==> src/rtl/pc_seq_pkg.sv <==
// Shared types and constants for the fetch sequencer: FSM state encoding,
// next-pc select codes and the sequential pc increment.
package pc_seq_pkg;

   typedef enum logic [1:0] {
      ST_IDLE  = 2'd0,
      ST_FETCH = 2'd1,
      ST_HOLD  = 2'd2,
      ST_FLUSH = 2'd3
   } state_t;

   typedef enum logic [1:0] {
      SEL_HOLD  = 2'd0,
      SEL_INC   = 2'd1,
      SEL_REDIR = 2'd2
   } pc_sel_t;

   localparam logic [31:0] PC_INC = 32'd4;

endpackage

==> src/rtl/pc_next_sel.sv <==
// Combinational next-pc selection: hold pc, advance by PC_INC, or take the
// redirect address (branch target, or TRAP_PC when the target is misaligned).
module pc_next_sel
   import pc_seq_pkg::*;
#(
   parameter logic [31:0] TRAP_PC = 32'h0000_0100
) (
   input  logic [1:0]  sel,
   input  logic [31:0] pc,
   input  logic [31:0] target,
   input  logic        use_trap,
   output logic [31:0] pc_next
);

   always_comb begin
      pc_next = pc;
      case (sel)
         SEL_INC:   pc_next = pc + PC_INC;
         SEL_REDIR: pc_next = use_trap ? TRAP_PC : target;
         default:   pc_next = pc;
      endcase
   end

endmodule

==> src/rtl/pc_sequencer.sv <==
// Instruction fetch sequencer: IDLE/FETCH/HOLD/FLUSH FSM driving the imem
// request and the fetched-instruction register. Optional macro MISALIGN_TRAP_EN.
module pc_sequencer
   import pc_seq_pkg::*;
#(
   parameter logic [31:0] RESET_PC = 32'h0000_0000,
   parameter logic [31:0] TRAP_PC  = 32'h0000_0100
) (
   input  logic        clk,
   input  logic        rst,
   input  logic        stall,
   input  logic        branch,
   input  logic        cond,
   input  logic [31:0] target,
   output logic        imem_req,
   output logic [31:0] imem_addr,
   input  logic        imem_ack,
   input  logic [31:0] imem_rdata,
   output logic        instr_valid,
   output logic [31:0] instr,
   output logic [31:0] instr_pc,
   output logic        flush,
   output logic        misalign_trap
);

   state_t      state_reg, state_next;
   logic [31:0] pc_reg, pc_next;
   logic [31:0] instr_reg, instr_pc_reg;
   logic        instr_valid_reg, valid_next;
   logic        capture, redirect, misaligned;
   logic [1:0]  sel;

   // Redirects are only honoured while a fetch is outstanding or held.
   assign redirect = branch & cond & ((state_reg == ST_FETCH) || (state_reg == ST_HOLD));

`ifdef MISALIGN_TRAP_EN
   logic trap_reg;

   assign misaligned = |target[1:0];

   always_ff @(posedge clk) begin
      if (rst) trap_reg <= 1'b0;
      else     trap_reg <= redirect & misaligned;
   end

   assign misalign_trap = (state_reg == ST_FLUSH) & trap_reg;
`else
   assign misaligned    = 1'b0;
   assign misalign_trap = 1'b0;
`endif

   always_comb begin
      state_next = state_reg;
      sel        = SEL_HOLD;
      valid_next = 1'b0;
      capture    = 1'b0;
      case (state_reg)
         ST_IDLE: state_next = ST_FETCH;
         ST_FETCH: begin
            if (redirect) begin
               sel        = SEL_REDIR;
               state_next = ST_FLUSH;
            end else if (imem_ack) begin
               capture    = 1'b1;
               valid_next = 1'b1;
               if (stall) state_next = ST_HOLD;
               else       sel        = SEL_INC;
            end
         end
         ST_HOLD: begin
            if (redirect) begin
               sel        = SEL_REDIR;
               state_next = ST_FLUSH;
            end else if (!stall) begin
               sel        = SEL_INC;
               state_next = ST_FETCH;
            end else begin
               valid_next = instr_valid_reg;
            end
         end
         ST_FLUSH: state_next = ST_FETCH;
         default:  state_next = ST_IDLE;
      endcase
   end

   pc_next_sel #(
      .TRAP_PC (TRAP_PC)
   ) u_pc_next_sel (
      .sel      (sel),
      .pc       (pc_reg),
      .target   (target),
      .use_trap (misaligned),
      .pc_next  (pc_next)
   );

   always_ff @(posedge clk) begin
      if (rst) begin
         state_reg       <= ST_IDLE;
         pc_reg          <= RESET_PC;
         instr_reg       <= '0;
         instr_pc_reg    <= '0;
         instr_valid_reg <= 1'b0;
      end else begin
         state_reg       <= state_next;
         pc_reg          <= pc_next;
         instr_valid_reg <= valid_next;
         if (capture) begin
            instr_reg    <= imem_rdata;
            instr_pc_reg <= pc_reg;
         end
      end
   end

   assign imem_req    = (state_reg == ST_FETCH);
   assign imem_addr   = pc_reg;
   assign flush       = (state_reg == ST_FLUSH);
   assign instr_valid = instr_valid_reg;
   assign instr       = instr_reg;
   assign instr_pc    = instr_pc_reg;

endmodule

==> config.mk <==
export PLATFORM = asap7
export DESIGN_NAME = pc_sequencer
export DESIGN_NICKNAME = d
export VERILOG_FILES = /design/src/rtl/pc_seq_pkg.sv /design/src/rtl/pc_next_sel.sv /design/src/rtl/pc_sequencer.sv
export SDC_FILE = /design/constraint.sdc
export NUM_CORES = 1
export LEC_CHECK = 0
export BUFFER_PORTS_ARGS = -buffer_cell BUFx2_ASAP7_75t_R
export CORE_UTILIZATION = 51
export CORNER = WC
export CTS_BUF_LIST = BUFx4_ASAP7_75t_R BUFx8_ASAP7_75t_R
export CTS_CLUSTER_DIAMETER = 50
export DETAILED_ROUTE_END_ITERATION = 7
export PLACE_DENSITY = 0.8
export SLEW_MARGIN = 10
export SYNTH_ARGS = -nofsm -noshare
export SYNTH_HDL_FRONTEND = slang
export SYNTH_SLANG_ARGS = --single-unit
==> constraint.sdc <==
# times in ps, capacitances in fF
create_clock -name clk -period 590 [get_ports clk]
set_clock_uncertainty 20 [all_clocks]
set_input_delay 29.5 -clock clk [delete_from_list [all_inputs] [get_ports clk]]
set_output_delay 29.5 -clock clk [all_outputs]
set_load 10 [all_outputs]
==> implementation parameters, run 1 <==
Parameter                              Value

Status
  Status ... finished, final reports clean

Route
  Routed length on M3 ... approximately 840 µm
  Residual antenna-violating net count after detailed routing ... 0
  M4 wire len ... between 200 and 250 µm
  Detailed-router iteration count before antenna repair ... 4
  Mean number of vias per cell ... between 6 and 7
  Drt total wl ... 1790 µm
  Detailed router's first-iteration violation count ... 158
  Total number of vias ... ~6,300
  Number of remaining DRC errors ... 0
  M2 Wirelength ... 601 µm
  DR WL/cell ... 1.92 µm

Setup path
  Critical-path cell with the highest stage delay ... OR5x2_ASAP7_75t_R
  Worst endpoint data arrival time ... 634 ps
  Required time of the critical path ... 647 ps
  Crit-path cells ... OR5x2, OR4x1, OR4x2, OR3x1, AO21x1, AOI21x1, BUFx2
  Type of the worst setup path ... flip-flop to flip-flop
  Nature of the critical path endpoint ... flip-flop
  Largest driver fanout on the critical path ... 9
  Worst reg-to-reg path cell count ... 7
  Delay of the slowest cell on the worst path ... 106 ps
  Kind of start point of the critical path ... flip-flop

Logic synthesis
  Cell variety after synth ... 33
  Xor and xnor area share after synthesis ... under 10%
  Simple logic cell fraction of the synthesized area ... 15.0%
  Instance count of the mapped netlist ... approximately 630
  Number of warnings printed during yosys synthesis ... 1
  Cell Area, Synth ... 74.2 µm²
  Cell taking the most area after synthesis ... DFFHQNx1_ASAP7_75t_R
  Flops & latches, synth ... 99
  Number of nets produced by synthesis ... between 600 and 700
  Fraction of the mapped netlist area in adder cells ... 0%
  Combinational family with the most area after synthesis ... compound AO/OA/AOI/OAI gates
  Post-synthesis average cell area ... 0.118 µm²
  Compound-cell area share of the yosys netlist ... 25.0%
  Dominant cells by area after synthesis ... DFFHQNx1_ASAP7_75t_R, OA211x2_ASAP7_75t_R, BUFx2_ASAP7_75t_R, INVx1_ASAP7_75t_R, AO21x1_ASAP7_75t_R
  Register area share after synthesis ... about two fifths
  Proportion of netlist area held by the largest area contributor ... roughly two fifths

Global route
  Remaining Overflow, GRT ... 0
  Overall fraction of global-route tracks in use ... 10.9%
  Wire length of the first global-routing pass ... 2750 µm
  Via count of the first global-routing pass ... around 5,900
  Pin count of the biggest net entering global routing ... 80

Die
  Die width ... roughly 14 µm
  Core footprint ... around 140 µm²
  Die Outline Area ... between 150 and 200 µm²
  Top-level I/O count ... 170
  Number of standard-cell rows in the floorplan ... 44
  Height of the chip ... between 10 and 15 µm
  Initial standard-cell utilization of the core ... between 50% and 60%

Clock tree
  Clock buffers created by TritonCTS ... 9
  PostCTS Resize Cnt ... 0
  Root Buffer Master ... BUFx4_ASAP7_75t_R
  Clk sink count ... 99
  TritonCTS clock tree ... done
  H-tree depth reported by CTS ... 3
  Clock-pin slew of the registers on the worst-case setup and hold paths ... roughly 43 ps
  Buffer count from post-CTS setup fixing ... 0
  Insertion delay of the later-clocked pin in the worst-skew pair ... 97 ps
  Maximum buffer depth of the clock tree ... 2

Placed design
  Number of buffers inserted by port buffering ... between 150 and 200
  Final RePlAce weighted congestion ... ~0.6
  DP Wirelength ... approximately 1200 µm

Power and ir drop
  Clock power frac ... ~22%
  Share of total power in combinational logic ... 31.5%
  Maximum vdd drop ... around 1.3 mV
  Power Dens Cells ... slightly above 4000 mW/mm²
  Static leakage ... between 1 and 1.5 µW
  Sw Ratio ... approximately 34%
  Net Sw Power ... around 130 µW
  Internal power component ... about 250 µW
  Relative contribution of sequential cells to total power ... a little under half

Timing
  Post-layout minimum cycle time ... 577 ps
  Normalized max-slew margin ... roughly 18%
  Setup repair after global routing missed its margin ... false
  Number of failing setup endpoints in the final timing report ... 0
  Timing-limited maximum frequency ... 1730 MHz
  Final sum of negative setup slack ... 0 ps
  Fraction of the cycle the final worst path needs ... 97.7%
  Final number of hold-violating endpoints ... 0
  Number of pins exceeding their max-slew limit in the final report ... 0
  Worst-margin pin slew ... roughly 260 ps

Worst hold path
  Worst hold path type ... primary input to flip-flop
  Hold depth ... 4

Run
  Maximum capacitance violations ... 0

Final layout
  Number of inserted diodes ... 0
  Final Util ... about 65%
  Number of nets in the finished design ... between 900 and 1,000
  Ratio of cells with drive above 1 in the final layout ... roughly 55%
  Area delta synth->final ... 24.6%
  Leading cell types in the layout, fill and taps excluded ... BUFx2_ASAP7_75t_R, INVx1_ASAP7_75t_R, DFFHQNx1_ASAP7_75t_R
  Count of filler cells inserted in the layout ... approximately 670
  Most common cell after layout, fill and taps aside ... BUFx2_ASAP7_75t_R
repair_timing:
| action | CTS | global route |
|---|---|---|
| endpoints found under the hold margin | 67 | 3 |
| hold buffers | 129 | 3 |
| endpoints found under the setup margin | 0 | 0 |
critical path, delay by kind of cell (launching register included):
family / cells / cell delay (ps)
AND/OR/NAND/NOR: 4 / 356
buffers and inverters: 1 / 29
AO/OA/AOI/OAI: 2 / 54
flip-flops: 1 / 97
power groups by stage:
stage | registers (µW) | clock network (µW) | logic, µW
after floorplan | 182 | 0 | 92.2
after global placement | 183 | 0 | 105
after detailed placement | 183 | 0 | 106
after CTS | 176 | 82.2 | 117
after global routing | 177 | 86.7 | 122
final | 176 | 81.4 | 118
final timing paths:
path | start | end | slack, ps
setup / recovery | imem_addr[6] | imem_addr[29] | 13
hold / removal | imem_rdata[12] | instr[12] | 9
setup reg to reg | imem_addr[6] | imem_addr[29] | 13
hold reg to reg | instr_pc[3] | instr_pc[3] | 94
layout make-up:
type / count / area, µm² / share of cell area, %
clock buffers: 11 / 1.20 / 1.29
multi-input cells: 303 / 31.5 / 34.1
inverters: 106 / 4.67 / 5.05
tie cells: 1 / 0.0437 / 0.0473
clock inverters: 4 / 0.321 / 0.347
well taps: 88 / 2.57 / 2.78
repair buffers: 317 / 23.2 / 25.1
flip-flops and latches: 99 / 28.9 / 31.2
Yosys cell counts (all sizes together):
cell type  instances
OA21              16
AOI22              1
OR4               18
TIELO              1
NOR2               6
NAND3              1
AOI21              8
XNOR2             10
OR2                9
NAND2             43
OAI21              6
AO21              51
OR3               14
AND2              11
AND3              12
AO222              1
INV              106
OR5                4
OA211             78
NOR3               1
AO32               8
AOI221             1
DFFHQN            99
AND4               1
XOR2               1
AO221              2
BUF              120
layer usage:
layer	track usage [%]	part of all wire, %
M7	0	0
M6	0	0
M5	4.79	6.3
M4	4.43	13
M3	21.5	47
M2	22.8	34
through the flow:
step	area (µm²)	power, µW	std cells	hold slack [ps]	setup WS [ps]
6_report	92.4	376	929	9.04	13.4
5_1_grt	92.4	386	929	0.291	1.98
4_1_cts	92.2	376	926	0.689	16.1
3_5_place_dp	81.3	289	782	52.2	35.5
3_3_place_gp	81.3	288	782	51.8	41.1
2_1_floorplan	74.2	274	629	20.6	15.4
cells by family (layout without fill, tap and decap cells):
kind of cell | count (synthesis) | in the layout
xor gates and xnor gates | 11 | 11
buffers and inverters | 226 | 438
other | 1 | 1
AOI/OAI and AO/OA | 172 | 172
DFF | 99 | 99
and+or+nand+nor | 120 | 120
No activity file was read; power rests on OpenSTA's default activity.
==> inputs of run 2 (changes only) <==
ABC_AREA = 1   (was default)
PLACE_DENSITY = 0.79   (was 0.8)
==> run 2 against run 1 <==
Net effect:
- sequential power is essentially flat
- design area rose by 11%
- clock power grew 8.4%
- total power rose by 5.5%
- global-route usage decreased by 0.74 points
- largest power group unchanged
- hold slack worse by 3.7 ps
- core utilization shrank 2.0 points
==> implementation parameters, run 2 <==
Parameter                              Value

Status
  Status ... finished, final reports clean

Die
  Die Outline Area ... 224 µm² (+13%)
  Number of standard-cell rows in the floorplan ... 47 (+6.8%)
  Core footprint ... 164 µm² (+15%)
  Top-level I/O count ... 170 (unchanged)
  Initial standard-cell utilization of the core ... 52.4% (+0.36 points)
  Height of the chip ... 15.0 µm (+6.5%)
  Die width ... 15.0 µm (+6.5%)

Timing
  Final sum of negative setup slack ... 0 ps (unchanged)
  Final number of hold-violating endpoints ... 0 (unchanged)
  Post-layout minimum cycle time ... 542 ps (-34.2 ps)
  Number of pins exceeding their max-slew limit in the final report ... 0 (unchanged)
  Worst-margin pin slew ... 284 ps (+21.0 ps)
  Setup repair after global routing missed its margin ... false
  Fraction of the cycle the final worst path needs ... 91.9% (-5.8 points)
  Timing-limited maximum frequency ... 1840 MHz (+6.3%)
  Normalized max-slew margin ... 11.1% (-6.6 points)
  Number of failing setup endpoints in the final timing report ... 0 (unchanged)

Logic synthesis
  Cell Area, Synth ... 85.9 µm² (+16%)
  Number of warnings printed during yosys synthesis ... 1 (unchanged)
  Number of nets produced by synthesis ... 829 (+19%)
  Dominant cells by area after synthesis ... DFFHQNx1_ASAP7_75t_R, NAND2x1_ASAP7_75t_R, OA211x2_ASAP7_75t_R, BUFx2_ASAP7_75t_R, NOR2x1_ASAP7_75t_R
  Register area share after synthesis ... 33.6% (-5.3 points)
  Flops & latches, synth ... 99 (unchanged)
  Instance count of the mapped netlist ... 759 (+21%)
  Post-synthesis average cell area ... 0.113 µm² (-4.0%)
  Proportion of netlist area held by the largest area contributor ... 33.6% (-5.3 points)
  Share of flip-flops with an asynchronous set or reset after synthesis ... 0% (unchanged)
  Most frequently used flop master after synthesis ... DFFHQNx1_ASAP7_75t_R
  Most common library cells after synthesis ... NAND2x1_ASAP7_75t_R, INVx1_ASAP7_75t_R, BUFx2_ASAP7_75t_R
  Cell variety after synth ... 27 (-18%)
  Cell taking the most area after synthesis ... DFFHQNx1_ASAP7_75t_R
  Most used standard cell by instance count after synthesis ... NAND2x1_ASAP7_75t_R

Clock tree
  Clock buffers created by TritonCTS ... 9 (unchanged)
  TritonCTS clock tree ... done
  Clock-pin slew of the registers on the worst-case setup and hold paths ... 45 ps (+2 ps)
  Clk sink count ... 99 (unchanged)
  Root Buffer Master ... BUFx4_ASAP7_75t_R
  H-tree depth reported by CTS ... 3 (unchanged)
  Maximum buffer depth of the clock tree ... 2 (unchanged)
  Insertion delay of the later-clocked pin in the worst-skew pair ... 98 ps (+2 ps)

Setup path
  Kind of start point of the critical path ... flip-flop
  Nature of the critical path endpoint ... flip-flop
  Required time of the critical path ... 649 ps (+2 ps)
  Worst endpoint data arrival time ... 601 ps (-33 ps)
  Critical Path Start ... state_reg[1]
  Type of the worst setup path ... flip-flop to flip-flop
  Beginning of the worst register-to-register path ... state_reg[1]
  Largest driver fanout on the critical path ... 34 (+25)

Power and ir drop
  Relative contribution of sequential cells to total power ... 45.2% (-1.7 points)
  Power Dens Cells ... 3860 mW/mm² (-5.3%)
  Sw Ratio ... 36.0% (+1.8 points)
  Total power of the final layout ... 397 µW (+5.5%)
  Internal power component ... 253 µW (+2.5%)
  Share of total power in combinational logic ... 32.6% (+1.1 points)
  Clock power frac ... 22.2% (+0.5 points)
  Net Sw Power ... 143 µW (+11%)
  Maximum vdd drop ... 1.27 mV (-4.7%)
  Static leakage ... 1.34 µW (+11%)

Final layout
  Ratio of cells with drive above 1 in the final layout ... 44.3% (-10 points)
  Number of inserted diodes ... 0 (unchanged)
  Most common cell after layout, fill and taps aside ... BUFx2_ASAP7_75t_R
  Area delta synth->final ... 19.8%
  Leading cell types in the layout, fill and taps excluded ... BUFx2_ASAP7_75t_R, NAND2x1_ASAP7_75t_R, INVx1_ASAP7_75t_R
  Final Util ... 62.8% (-2.0 points)
  Number of nets in the finished design ... 1,018 (+12%)

Route
  Detailed-router iteration count before antenna repair ... 4 (unchanged)
  Total number of vias ... 6,725 (+7.1%)
  Detailed router's first-iteration violation count ... 109 (-31%)
  Residual antenna-violating net count after detailed routing ... 0 (unchanged)
  Drt total wl ... 1880 µm (+5.3%)
  DR WL/cell ... 1.79 µm (-6.6%)
  Mean number of vias per cell ... 6.42 (-5.0%)
  Number of remaining DRC errors ... 0 (unchanged)

Global route
  Wire length of the first global-routing pass ... 2980 µm (+8.3%)
  Overall fraction of global-route tracks in use ... 10.2% (-0.74 points)
  Remaining Overflow, GRT ... 0 (unchanged)
  Via count of the first global-routing pass ... 6,204 (+5.7%)
  Pin count of the biggest net entering global routing ... 98 (+23%)

Placed design
  DP Wirelength ... 1350 µm (+12%)
  Number of buffers inserted by port buffering ... 168 (unchanged)
  Final RePlAce weighted congestion ... 0.565 (-3.5%)

Run
  Maximum capacitance violations ... 0 (unchanged)

Worst hold path
  Worst hold path type ... primary input to flip-flop
  Worst min-delay path startpoint ... imem_rdata[6]
-- run 2: power by group through the flow --
stage / clock (µW) / combinational, µW / sequential, µW
2_1_floorplan: 0 / 107 / 185
3_3_place_gp: 0 / 119 / 186
3_5_place_dp: 0 / 119 / 186
4_1_cts: 89.0 / 129 / 180
5_1_grt: 93.6 / 134 / 180
6_report: 88.2 / 129 / 179
-- run 2: kinds of logic after synthesis --
| group | count (synthesis) | share of synthesized area (%) |
|---|---|---|
| other cells | 1 | 0.0509 |
| simple gates | 273 | 28.6 |
| compound gates | 163 | 21.6 |
| buf+inv | 220 | 15.6 |
| xor+xnor | 3 | 0.560 |
| flops | 99 | 33.6 |
-- run 2: worst max-delay path, cell delays in order (launching register included) --
cell	delay, ps
DFFHQNx1_ASAP7_75t_R	98
INVx2_ASAP7_75t_R	29
NOR2x2_ASAP7_75t_R	23
INVx1_ASAP7_75t_R	28
AOI21x1_ASAP7_75t_R	28
INVx4_ASAP7_75t_R	42
BUFx6f_ASAP7_75t_R	77
NAND2x1_ASAP7_75t_R	39
NOR2x1_ASAP7_75t_R	25
AOI22x1_ASAP7_75t_R	21
BUFx2_ASAP7_75t_R	41
AOI21x1_ASAP7_75t_R	17
BUFx2_ASAP7_75t_R	31
-- run 2: worst paths after layout --
| check | endpoint | slack (ps) | cells past startpoint |
|---|---|---|---|
| worst min-delay path | instr[6] | 5 | 4 |
| worst min register to register | imem_addr[8] | 88 | 1 |
| worst max-delay path | imem_addr[7] | 48 | 12 |
| worst max register to register | imem_addr[7] | 48 | 12 |
-- run 2: layout make-up --
type / instances / area, µm²
tie cells: 1 / 0.0437
clock inverters: 3 / 0.277
well taps: 94 / 2.74
fillers: 898 / 60.9
multi-input cells: 439 / 43.6
repair buffers: 286 / 21.0
flip-flops and latches: 99 / 28.9
clock buffers: 13 / 1.40
inverters: 112 / 4.99
-- run 2: per-stage QoR --
stage               hold WS [ps]  setup slack (ps)  std cells  instance area (µm²)
floorplan                   19.8              99.1        759                 85.9
global placement            49.9              99.2        921                 93.2
detailed placement          50.6              92.8        921                 93.2
CTS                       0.0724              58.1       1044                  103
global route               0.575              27.8       1047                  103
finish                      5.36              47.6       1047                  103
-- run 2: repair_timing --
| action | CTS | global route |
|---|---|---|
| resized for setup | 0 | 0 |
| endpoints found under the setup margin | 0 | 0 |
| hold buffers | 107 | 3 |
| hold endpoints to repair | 66 | 3 |
| setup buffers | 0 | 0 |
-- run 2: metal layers --
| metal | global-route usage, % | wire length, µm |
|---|---|---|
| M7 | 0 | 0 |
| M3 | 19.9 | 877 |
| M4 | 2.38 | 184 |
| M6 | 0 | 0 |
| M2 | 23.3 | 721 |
| M5 | 4.22 | 95 |
==> inputs of run 3 (changes only) <==
CTS_BUF_LIST = default   (was BUFx4_ASAP7_75t_R BUFx8_ASAP7_75t_R)
==> run 3 against run 2 <==
Net effect:
- first-iteration DRC count grew 3.7%
- design area grew 0.54%
- sequential power hardly changed
- maximum frequency rose by 0.85%
- setup slack gained 4.6 ps
- combinational power is essentially flat
- total power increased by 5.0%
- sequential share of layout area fell by 0.15 points
- routed wire length down 0.48%
- largest power group unchanged
- highest routed layer unchanged
==> implementation parameters, run 3 (synthesized netlist as in run 2, its figures left out) <==
Parameter                              Value

Status
  Status ... finished, final reports clean

Setup path
  Largest driver fanout on the critical path ... 34 (unchanged)
  Delay of the slowest cell on the worst path ... 97 ps (about the same)
  Required time of the critical path ... 649 ps (about the same)
  Type of the worst setup path ... flip-flop to flip-flop
  Kind of start point of the critical path ... flip-flop
  Worst endpoint data arrival time ... 597 ps (-5 ps)
  Dominant delay contributor by cell family on the critical path ... buffers and inverters
  Critical-path cell with the highest stage delay ... DFFHQNx1_ASAP7_75t_R
  Nature of the critical path endpoint ... flip-flop
  Worst path bufs/invs ... 6 (unchanged)
  Crit-path cells ... INVx2, NOR2x2, INVx1, AOI21x1, INVx4, BUFx6f, NAND2x1, NOR2x1, AOI22x1, BUFx2, AOI21x1, BUFx2

Clock tree
  PostCTS Resize Cnt ... 0 (unchanged)
  Clock buffers created by TritonCTS ... 9 (unchanged)
  Maximum buffer depth of the clock tree ... 2 (unchanged)
  Root Buffer Master ... BUFx4_ASAP7_75t_R
  Clock-pin slew of the registers on the worst-case setup and hold paths ... 45 ps (about the same)
  Insertion delay of the later-clocked pin in the worst-skew pair ... 98 ps (about the same)
  H-tree depth reported by CTS ... 3 (unchanged)
  Buffer count from post-CTS setup fixing ... 0 (unchanged)
  TritonCTS clock tree ... done
  Clk sink count ... 99 (unchanged)

Die
  Height of the chip ... 15.0 µm (unchanged)
  Die width ... 15.0 µm (unchanged)
  Initial standard-cell utilization of the core ... 52.4% (unchanged)
  Top-level I/O count ... 170 (unchanged)
  Core footprint ... 164 µm² (unchanged)
  Number of standard-cell rows in the floorplan ... 47 (unchanged)
  Die Outline Area ... 224 µm² (unchanged)

Power and ir drop
  Total power of the final layout ... 417 µW (+5.0%)
  Power Dens Cells ... 4030 mW/mm² (+4.5%)
  Internal power component ... 272 µW (+7.9%)
  Static leakage ... 1.35 µW (+1.0%)
  Clock power frac ... 25.9% (+3.7 points)
  Maximum vdd drop ... 1.44 mV (+13%)
  Share of total power in combinational logic ... 31.0% (-1.6 points)
  Net Sw Power ... 143 µW (about the same)
  Sw Ratio ... 34.3% (-1.7 points)
  Relative contribution of sequential cells to total power ... 43.1% (-2.1 points)

Route
  Highest Signal Layer ... M5
  Detailed-router iteration count before antenna repair ... 4 (unchanged)
  Residual antenna-violating net count after detailed routing ... 0 (unchanged)
  M2 Wirelength ... 713 µm (-1.1%)
  Routed length on M3 ... 876 µm (-0.11%)
  DR WL/cell ... 1.79 µm (-0.48%)
  Mean number of vias per cell ... 6.44 (+0.21%)
  Detailed router's first-iteration violation count ... 113 (+3.7%)
  Total number of vias ... 6,739 (+0.21%)
  Number of remaining DRC errors ... 0 (unchanged)
  Drt total wl ... 1870 µm (-0.48%)
  M4 wire len ... 186 µm (+1.1%)

Timing
  Fraction of the cycle the final worst path needs ... 91.1% (-0.78 points)
  Number of pins exceeding their max-slew limit in the final report ... 0 (unchanged)
  Final sum of negative setup slack ... 0 ps (unchanged)
  Timing-limited maximum frequency ... 1860 MHz (+0.85%)
  Worst-margin pin slew ... 292 ps (+7.13 ps)
  Normalized max-slew margin ... 8.90% (-2.2 points)
  Final number of hold-violating endpoints ... 0 (unchanged)
  Setup repair after global routing missed its margin ... false
  Number of failing setup endpoints in the final timing report ... 0 (unchanged)
  Post-layout minimum cycle time ... 538 ps (-4.59 ps)

Placed design
  DP Wirelength ... 1350 µm (unchanged)
  Final RePlAce weighted congestion ... 0.565 (unchanged)
  Placed instance count ... 921 (unchanged)
  Number of buffers inserted by port buffering ... 168 (unchanged)

Final layout
  Final Instance Count excl. Fillers ... 1,047 (unchanged)
  Area delta synth->final ... 20.5%
  Number of inserted diodes ... 0 (unchanged)
  Most common cell after layout, fill and taps aside ... BUFx2_ASAP7_75t_R
  Ratio of cells with drive above 1 in the final layout ... 44.3% (unchanged)
  Leading cell types in the layout, fill and taps excluded ... BUFx2_ASAP7_75t_R, NAND2x1_ASAP7_75t_R, INVx1_ASAP7_75t_R
  Number of nets in the finished design ... 1,018 (unchanged)

Global route
  Pin count of the biggest net entering global routing ... 98 (unchanged)
  Overall fraction of global-route tracks in use ... 10.2% (about the same)
  Via count of the first global-routing pass ... 6,224 (+0.32%)
  Wire length of the first global-routing pass ... 2990 µm (+0.10%)
  Remaining Overflow, GRT ... 0 (unchanged)

Worst hold path
  Worst hold path type ... primary input to flip-flop

Run
  Maximum capacitance violations ... 0 (unchanged)
## run 3: cell count changes in the layout (fill, tap and decap cells not counted)
cell | previous run | this run
BUFx2_ASAP7_75t_R | 283 | 286
BUFx24_ASAP7_75t_R | 0 | 2
BUFx4_ASAP7_75t_R | 12 | 9
BUFx4f_ASAP7_75t_R | 0 | 1
BUFx8_ASAP7_75t_R | 1 | 0
INVx4_ASAP7_75t_R | 3 | 1
## run 3: timing repair
action,4_1_cts,5_1_grt
hold buffers,108,2
endpoints found under the hold margin,66,2
endpoints found under the setup margin,0,0
## run 3: power by group through the flow
| stage | clock (µW) | combinational, µW | sequential, µW |
|---|---|---|---|
| 5_1_grt | 113 | 134 | 180 |
| 6_report | 108 | 129 | 179 |
| 3_3_place_gp | 0 | 119 | 186 |
| 3_5_place_dp | 0 | 119 | 186 |
| 2_1_floorplan | 0 | 107 | 185 |
| 4_1_cts | 109 | 129 | 180 |
## run 3: stage by stage
| step | cell area, µm² | setup slack [ps] | util [%] | hold slack, ps |
|---|---|---|---|---|
| global route | 103 | 27.3 | 63.2 | 0.395 |
| CTS | 103 | 58.1 | 63.1 | 1.85 |
| detailed placement | 93.2 | 92.8 | 56.9 | 50.6 |
| finish | 103 | 52.2 | 63.2 | 5.45 |
| floorplan | 85.9 | 99.1 | - | 19.8 |
| global placement | 93.2 | 99.2 | 56.9 | 49.9 |
## run 3: final timing paths
path	startpoint	endpoint	slack, ps	depth (start not counted)
worst max register to register	state_reg[1]	imem_addr[7]	52	12
worst min-delay path	imem_rdata[6]	instr[6]	5	4
worst max-delay path	state_reg[1]	imem_addr[7]	52	12
worst min register to register	imem_addr[8]	imem_addr[8]	88	1
## run 3: layer usage
layer,global-route usage (%),vias up
M1,-,2713
M7,0,-
M3,19.9,434
M5,4.20,0
M2,23.3,3496
M4,2.43,96
M6,0,0
## run 3: worst register-to-register path, delay by kind of cell (launching register included)
kind | cells | stage delay, ps
buffers and inverters | 6 | 244
flip-flops | 1 | 97
AO/OA/AOI/OAI | 3 | 67
AND/OR/NAND/NOR | 3 | 89
## run 3: area by class of cell
cell class	instances	area (µm²)
multi-input cells	439	43.6
clock inverters	1	0.102
flip-flops and latches	99	28.9
well taps	94	2.74
repair buffers	286	21.0
tie cells	1	0.0437
fillers	900	60.3
inverters	112	4.99
clock buffers	15	2.13
